[src/rtl/counter.sv]
// Saturating up/down score counter, range 0..MAX_VAL.
// Registered output; async active-high reset clears to 0.
module counter #(
  parameter int BW      = 7,
  parameter int MAX_VAL = 99
) (
  input  logic          clk_i,
  input  logic          rst_i,
  input  logic          mod_i,
  output logic [BW-1:0] counter_val_o
);

  localparam logic [BW-1:0] MAX = BW'(MAX_VAL);
  localparam logic [BW-1:0] ONE = BW'(1);
  localparam logic [BW-1:0] ZERO = '0;

  logic [BW-1:0] cnt_q;
  logic [BW-1:0] cnt_d;

  logic illegal;
  logic inc;
  logic dec;

  assign illegal = cnt_q > MAX;
  assign inc     = mod_i && (cnt_q < MAX);
  assign dec     = !mod_i && !illegal && (cnt_q != ZERO);

  // Out-of-range values (upset only) recover to MAX in either mode
  always_comb begin
    cnt_d = cnt_q;
    unique case (1'b1)
      illegal: cnt_d = MAX;
      inc:     cnt_d = cnt_q + ONE;
      dec:     cnt_d = cnt_q - ONE;
      default: cnt_d = cnt_q;
    endcase
  end

  always_ff @(posedge clk_i or posedge rst_i) begin
    if (rst_i) cnt_q <= ZERO;
    else       cnt_q <= cnt_d;
  end

  assign counter_val_o = cnt_q;

endmodule

[config.mk]
export PLATFORM = ihp-sg13g2
export DESIGN_NAME = counter
export DESIGN_NICKNAME = d
export VERILOG_FILES = /design/src/rtl/counter.sv
export SDC_FILE = /design/constraint.sdc
export NUM_CORES = 1
export LEC_CHECK = 0
export ABC_AREA = 1
export BUFFER_PORTS_ARGS = -buffer_cell sg13g2_buf_4
export CAP_MARGIN = 25
export CORE_AREA = 30 30 93 96
export CTS_BUF_LIST = sg13g2_buf_4
export CTS_CLUSTER_DIAMETER = 200
export DETAILED_ROUTE_END_ITERATION = 10
export DIE_AREA = 0 0 123 126
export HOLD_SLACK_MARGIN = 0.15
export PLACE_DENSITY = 0.49
export SLEW_MARGIN = 20
export SYNTH_ARGS = -nofsm -noshare
export SYNTH_HDL_FRONTEND = slang
export SYNTH_SLANG_ARGS = --single-unit
[constraint.sdc]
create_clock -name clk_i -period 1.2 [get_ports clk_i]
set_input_delay 0.24 -clock clk_i [delete_from_list [all_inputs] [get_ports clk_i]]
set_output_delay 0.24 -clock clk_i [all_outputs]
set_load 0.005 [all_outputs]
==> flow_summary_export.csv, run 1 <==
group,metric,value,unit
die,dieArea,15500,um2
timing,tightest_slew,0.197,ns
layout,largest_register_ffs,7,
logic_synthesis,synth_compound_area_share,6.58,%
clock_tree,numCtsBuffers,3,
logic_synthesis,synthMuxAreaShare,0,%
timing,finClkSkew,0.00227,ns
die,rows,17,
logic_synthesis,synth_flop_cell,"dfrbpq_1",
timing,post-route-min-period,1.29,ns
detailed_routing,antenna_left,0,
timing,drv_fanout,0,
global_route,grt_usage,1.97,%
die,start_util,23.4,%
timing,slew_violations,0,
global_route,first_global_vias,543,
run_status,violations,"setup timing",
global_route,grt_overflow,0,
worst_setup_path,max_stage_delay,0.18,ns
worst_setup_path,slowest_stage,"dfrbpq_1",
timing,setup_viol,3,
detailed_routing,drc,0,
die,dieWidth,123,um
layout,syn2layout_area_growth,46.0,%
detailed_routing,viasPerCell,4.68,
detailed_routing,firstDrtPassIters,4,
detailed_routing,wl_per_cell,17.9,um
timing,grt_setup_unrepaired,"true",
clock_tree,clock_sinks,7,
worst_setup_path,cp_max_fo,8,
worst_hold_path,hp-class,"flip-flop to flip-flop",
clock_tree,cts_root_buffer,"buf_4",
logic_synthesis,syn_area,938,um2
global_route,antenna_found_initial,0,
layout,final_nets,119,
detailed_routing,wl_metal2,1.29,mm
timing,slew_headroom,92.1,%
logic_synthesis,synthCells,71,
logic_synthesis,syn_nets,74,
detailed_routing,initialDrtViolationCount,17,
timing,clock.fmax,775,MHz
layout,num-fill-cells,282,
clock_tree,cts_tree,"built",
logic_synthesis,synth.area.top_cells,"dfrbpq_1 37%, nand2_1 11%, nand2_2 8.1%",
pwr,powerDensity,1240,nW/um2
clock_tree,h-tree-depth,1,
clock_tree,clk_path_buf_depth,2,
global_route,grt_pass1_wl,3.27,mm
layout,layout-drive-gt1-share,30.4,%
logic_synthesis,syn_avg_cell_area,13.2,um2
worst_setup_path,path_cells,"nor2_2, nand2_2, a21oi_2, nand2_2, xor2_1, nor2_2, nand4_1, nand3_1, nand3_1",
logic_synthesis,synth_area_leader_cell,"dfrbpq_1",
logic_synthesis,synth_cell_type_count,20,
detailed_routing,wl_metal3,760,um
detailed_routing,top_layer,"Metal4",
logic_synthesis,synth_xor_area_share,9.28,%
placed_design,gp_congestion,0.470,
timing,holdWs,0.423,ns
pwr,peakVddDrop,6.81,mV
worst_setup_path,critPathArrivalTime,1.33,ns
worst_setup_path,crit_path_start_kind,"flip-flop",
detailed_routing,wl_metal4,7,um
clock_tree,path_clk_slew,0.04,ns
timing,hold_viol_final,0,
global_route,grt_max_degree,9,
die,io_pins,10,
placed_design,hpwl,1.66,mm
detailed_routing,wl,2.06,mm
die,core-area,4010,um2
pwr,leakage,169,nW
clock_tree,clk_latency,0.16,ns
job,maxCapViolCount,0,
logic_synthesis,synth_comb_area_leader,"simple AND/OR/NAND/NOR gates",
placed_design,port-buffer-count,9,
logic_synthesis,synth_warnings,1,
run_status,status,"finished, violations left",
detailed_routing,vias,538,
logic_synthesis,ys_seq_elements,7,
worst_setup_path,end_kind,"flip-flop",
timing,post-route-worst-setup-slack,-0.0897,ns
worst_setup_path,path_class,"flip-flop to flip-flop",
layout,diodes,0,
die,fp.dieH,126,um
logic_synthesis,yosys.area.top_type_share,36.6,%
logic_synthesis,synth-simple-area-share,42.2,%
timing,post-route-period-util,107,%
worst_setup_path,cp_data_required_time,1.24,ns
die,nWellTaps,0,
placed_design,pre_cts_slack,-0.0981,ns
logic_synthesis,ys_seq_area_share,36.6,%
## report_power, final
| part | internal (mW) | switching [mW] | total (mW) |
|---|---|---|---|
| clock network | 0.0938 | 0.0592 | 0.153 |
| registers | 0.459 | 0.0274 | 0.486 |
| logic | 0.515 | 0.539 | 1.05 |
## worst max-delay path, delay by kind of cell (launching register included)
kind                      cells  cell delay (ns)
DFF                           1             0.18
xor gates and xnor gates      1             0.15
AOI/OAI and AO/OA             1             0.08
and+or+nand+nor               7             0.74
## cells in the mapped netlist, types with 2 or more instances
cell      number
dfrbpq_1       7
nand2_1       14
nor3_1         2
nand3_1        6
a21oi_2        3
xor2_1         3
a21oi_1        2
inv_1          8
nand2_2        7
nor2_1         5
xnor2_1        3
nor2_2         3
## final cells by class
cell class / count / area [um2] / share of cell area [%]
multi-input combinational: 55 / 562 / 41.1
timing repair buffer: 40 / 359 / 26.2
sequential: 7 / 343 / 25.0
inverter: 9 / 56.2 / 4.11
clock buffer: 3 / 43.5 / 3.18
clock inverter: 1 / 5.44 / 0.397
## cell families (layout without fill, tap and decap cells)
logic type | count (synthesis) | in the layout
AND/OR/NAND/NOR | 44 | 44
buffers and inverters | 9 | 53
flip-flops | 7 | 7
XOR/XNOR | 6 | 6
AO/OA/AOI/OAI | 5 | 5
## per-stage QoR
stage | std cells | setup TNS [ns] | power [mW] | util, % | instance area (um2)
final | 115 | -0.187 | 1.69 | 34.2 | 1370
after global routing | 115 | -0.848 | 1.86 | 34.2 | 1370
after CTS | 113 | -0.191 | 1.66 | 33.3 | 1340
after detailed placement | 102 | -0.178 | 1.43 | 30.6 | 1230
after global placement | 102 | -0.123 | 1.42 | 30.6 | 1230
after floorplan | 71 | 0 | 1.05 | - | 938
## metal layers
metal   GRT usage, %  vias to the layer above
Metal5             0                        -
Metal4             0                        0
Metal3          2.66                        4
Metal2          5.59                      216
Metal1             -                      318
## final timing paths
path	startpoint	to	slack, ns	cells past startpoint
min in group asynchronous	rst_i	counter_val_o[2]$_DFFE_PP0P_	0.43	2
worst max-delay path	counter_val_o[4]$_DFFE_PP0P_	counter_val_o[6]$_DFFE_PP0P_	-0.09	9
worst min register to register	counter_val_o[6]$_DFFE_PP0P_	counter_val_o[6]$_DFFE_PP0P_	0.42	3
worst max register to register	counter_val_o[4]$_DFFE_PP0P_	counter_val_o[6]$_DFFE_PP0P_	-0.09	9
worst min-delay path	counter_val_o[6]$_DFFE_PP0P_	counter_val_o[6]$_DFFE_PP0P_	0.42	3
max in group asynchronous	rst_i	counter_val_o[0]$_DFFE_PP0P_	0.74	2
## layout by cell type, fill, tap and decap left out
cell type  count
a21oi_1        2
a21oi_2        3
and2_1         1
and3_1         1
buf_1         29
buf_2          2
buf_4         12
dfrbpq_1       7
inv_1          8
inv_2          1
inv_4          1
nand2_1       10
nand2_2       11
nand2b_1       1
nand3_1        6
nand3b_1       1
nand4_1        1
nor2_1         4
nor2_2         4
nor2b_1        1
nor2b_2        1
nor3_1         2
xnor2_1        3
xor2_1         3
## what timing repair did
item	CTS	global route
endpoints found under the setup margin	3	7
pin swaps	3	6
hold buffers	0	0
resized for setup	3	6
setup buffers	7	4
Note: power is estimated with default switching activity, not from simulation.
==> run 2, diff against run 1 <==
CTS_CLUSTER_DIAMETER = default   (was 200)
SETUP_SLACK_MARGIN = 0.2   (was default)
TNS_END_PERCENT = 1   (was default)
==> run 2 against run 1 <==
  * The run still ends with setup timing unresolved
  * Total power down 3.0%
  * Final cell count down 2.6%
  * Fmax up 0.85%
==> flow_summary_export.csv, run 2 (same netlist as run 1, synthesis figures left out) <==
group,metric,value,unit
worst_setup_path,reg2reg_to,"counter_val_o[5]$_DFFE_PP0P_",
worst_setup_path,slowest_stage,"dfrbpq_2",
worst_setup_path,path_class,"flip-flop to flip-flop",
layout,layout-drive-gt1-share,28.6,%
pwr,fin_total_pwr,1.64,mW
placed_design,port-buffer-count,9,
run_status,status,"finished, violations left",
detailed_routing,viasPerCell,4.74,
timing,drv_fanout,0,
pwr,p_sw_share,36.9,%
detailed_routing,wl_metal2,1.24,mm
timing,post-route-min-period,1.28,ns
die,start_util,23.4,%
global_route,grt_max_degree,9,
global_route,grt_pass1_wl,3.22,mm
clock_tree,h-tree-depth,1,
global_route,grt_usage,1.88,%
layout,diodes,0,
layout,largest_register_ffs,7,
detailed_routing,initialDrtViolationCount,24,
timing,slew_violations,0,
global_route,antenna_found_initial,0,
timing,slew_headroom,92.3,%
die,dieWidth,123,um
timing,tns,-0.158,ns
layout,final_cell_mix,"28 x buf_1, 13 x nand2_1, 12 x buf_4, 8 x inv_1, 8 x nand2_2",
detailed_routing,antenna_left,0,
clock_tree,clock_sinks,7,
pwr,leakage,171,nW
clock_tree,numCtsBuffers,3,
detailed_routing,wl_per_cell,18.3,um
pwr,seq_power_share,30.1,%
die,fp.dieH,126,um
die,dieArea,15500,um2
timing,tightest_slew,0.193,ns
worst_setup_path,cpMostUsedCell,"nand2_1",
run_status,violations,"setup timing",
placed_design,gp_congestion,0.476,
global_route,first_global_vias,534,
timing,finClkSkew,0.00383,ns
timing,post-route-worst-setup-slack,-0.0788,ns
die,core-area,4010,um2
worst_hold_path,hp-class,"input port to async pin",
worst_setup_path,end_kind,"flip-flop",
clock_tree,clk_latency,0.17,ns
timing,post-route-period-util,107,%
detailed_routing,wl,2.06,mm
layout,multi_input_area,552,um2
clock_tree,cts_tree,"built",
detailed_routing,firstDrtPassIters,4,
worst_setup_path,critPathTopFamily,"simple AND/OR/NAND/NOR gates",
worst_setup_path,max_stage_delay,0.19,ns
timing,grt_setup_unrepaired,"true",
placed_design,pre_cts_slack,-0.0689,ns
clock_tree,clk_path_buf_depth,2,
worst_setup_path,crit_path_start_kind,"flip-flop",
job,maxCapViolCount,0,
detailed_routing,wl_metal4,16,um
pwr,p_clk_share,9.5,%
layout,final_common_cell,"buf_1",
pwr,powerDensity,1230,nW/um2
worst_setup_path,cp_max_fo,8,
timing,setup_viol,4,
layout,final-seq-area,347,um2
placed_design,placed_cells,104,
pwr,cellInternalPower,1.04,mW
worst_setup_path,reg2reg_from,"counter_val_o[3]$_DFFE_PP0P_",
detailed_routing,vias,531,
timing,hold_viol_final,0,
layout,final-instance-count-excl-fill,112,
die,rows,17,
layout,syn2layout_area_growth,42.2,%
pwr,peakVddDrop,9.49,mV
die,io_pins,10,
global_route,grt_overflow,0,
clock_tree,path_clk_slew,0.04,ns
worst_setup_path,r2r_slack,-0.08,ns
worst_setup_path,critPathArrivalTime,1.33,ns
pwr,p_sw,0.606,mW
worst_setup_path,worst-path-buf-inv,0,
layout,final_nets,116,
placed_design,hpwl,1.72,mm
clock_tree,cts_hold_buf,0,
worst_setup_path,worst_r2r_path_depth,11,
layout,num-fill-cells,283,
clock_tree,cts_root_buffer,"buf_4",
timing,clock.fmax,782,MHz
worst_setup_path,cp_data_required_time,1.25,ns
worst_setup_path,path_cells,"nor2_2, nand2_2, a21oi_2, nand2_2, xor2_1, nor2_2, nand3_1, nand2_1, nand2_1, nand2_1, a21oi_1",
detailed_routing,wl_metal3,798,um
pwr,power_frac_comb,60.4,%
detailed_routing,drc,0,
die,nWellTaps,0,
## run 2: cell type report
class | count | share of cell area, %
clock inverter | 1 | 0.408
sequential | 7 | 26.0
inverter | 9 | 3.95
timing repair buffer | 37 | 25.0
clock buffer | 3 | 3.27
multi-input combinational | 55 | 41.4
## run 2: how the worst max path moves through the flow
stage	from	end	slack [ns]	cells after the start
6_report	counter_val_o[3]$_DFFE_PP0P_	counter_val_o[5]$_DFFE_PP0P_	-0.08	11
5_1_grt	counter_val_o[3]$_DFFE_PP0P_	counter_val_o[6]$_DFFE_PP0P_	-0.19	12
3_5_place_dp	counter_val_o[4]$_DFFE_PP0P_	counter_val_o[5]$_DFFE_PP0P_	-0.07	11
2_1_floorplan	counter_val_o[3]$_DFFE_PP0P_	counter_val_o[5]$_DFFE_PP0P_	0.05	11
3_3_place_gp	counter_val_o[4]$_DFFE_PP0P_	counter_val_o[6]$_DFFE_PP0P_	-0.06	12
4_1_cts	counter_val_o[3]$_DFFE_PP0P_	counter_val_o[6]$_DFFE_PP0P_	-0.08	12
## run 2: what timing repair did
item / CTS / global route
setup buffers: 2 / 2
pin swaps: 3 / 3
gates resized for setup: 0 / 1
gates cloned: 0 / 0
endpoints found under the setup margin: 7 / 7
## run 2: metal layers
| metal | part of all wire (%) | track usage [%] |
|---|---|---|
| Metal3 | 39 | 2.70 |
| Metal5 | 0 | 0 |
| Metal4 | 0.78 | 0 |
| Metal2 | 60 | 5.14 |
## run 2: through the flow
| step | utilization, % | instance area (um2) | hold WS (ns) |
|---|---|---|---|
| 6_report | 33.3 | 1330 | 0.429 |
| 5_1_grt | 33.3 | 1330 | 0.452 |
| 4_1_cts | 32.9 | 1320 | 0.436 |
| 3_5_place_dp | 31.3 | 1250 | 0.423 |
| 3_3_place_gp | 31.3 | 1250 | 0.426 |
| 2_1_floorplan | - | 949 | 0.322 |
## run 2: power groups by stage
stage	sequential (mW)	combinational, mW	clock (mW)
2_1_floorplan	0.526	0.538	0
3_3_place_gp	0.496	0.955	0
3_5_place_dp	0.501	0.957	0
4_1_cts	0.495	0.987	0.159
5_1_grt	0.502	1.12	0.169
6_report	0.494	0.993	0.156
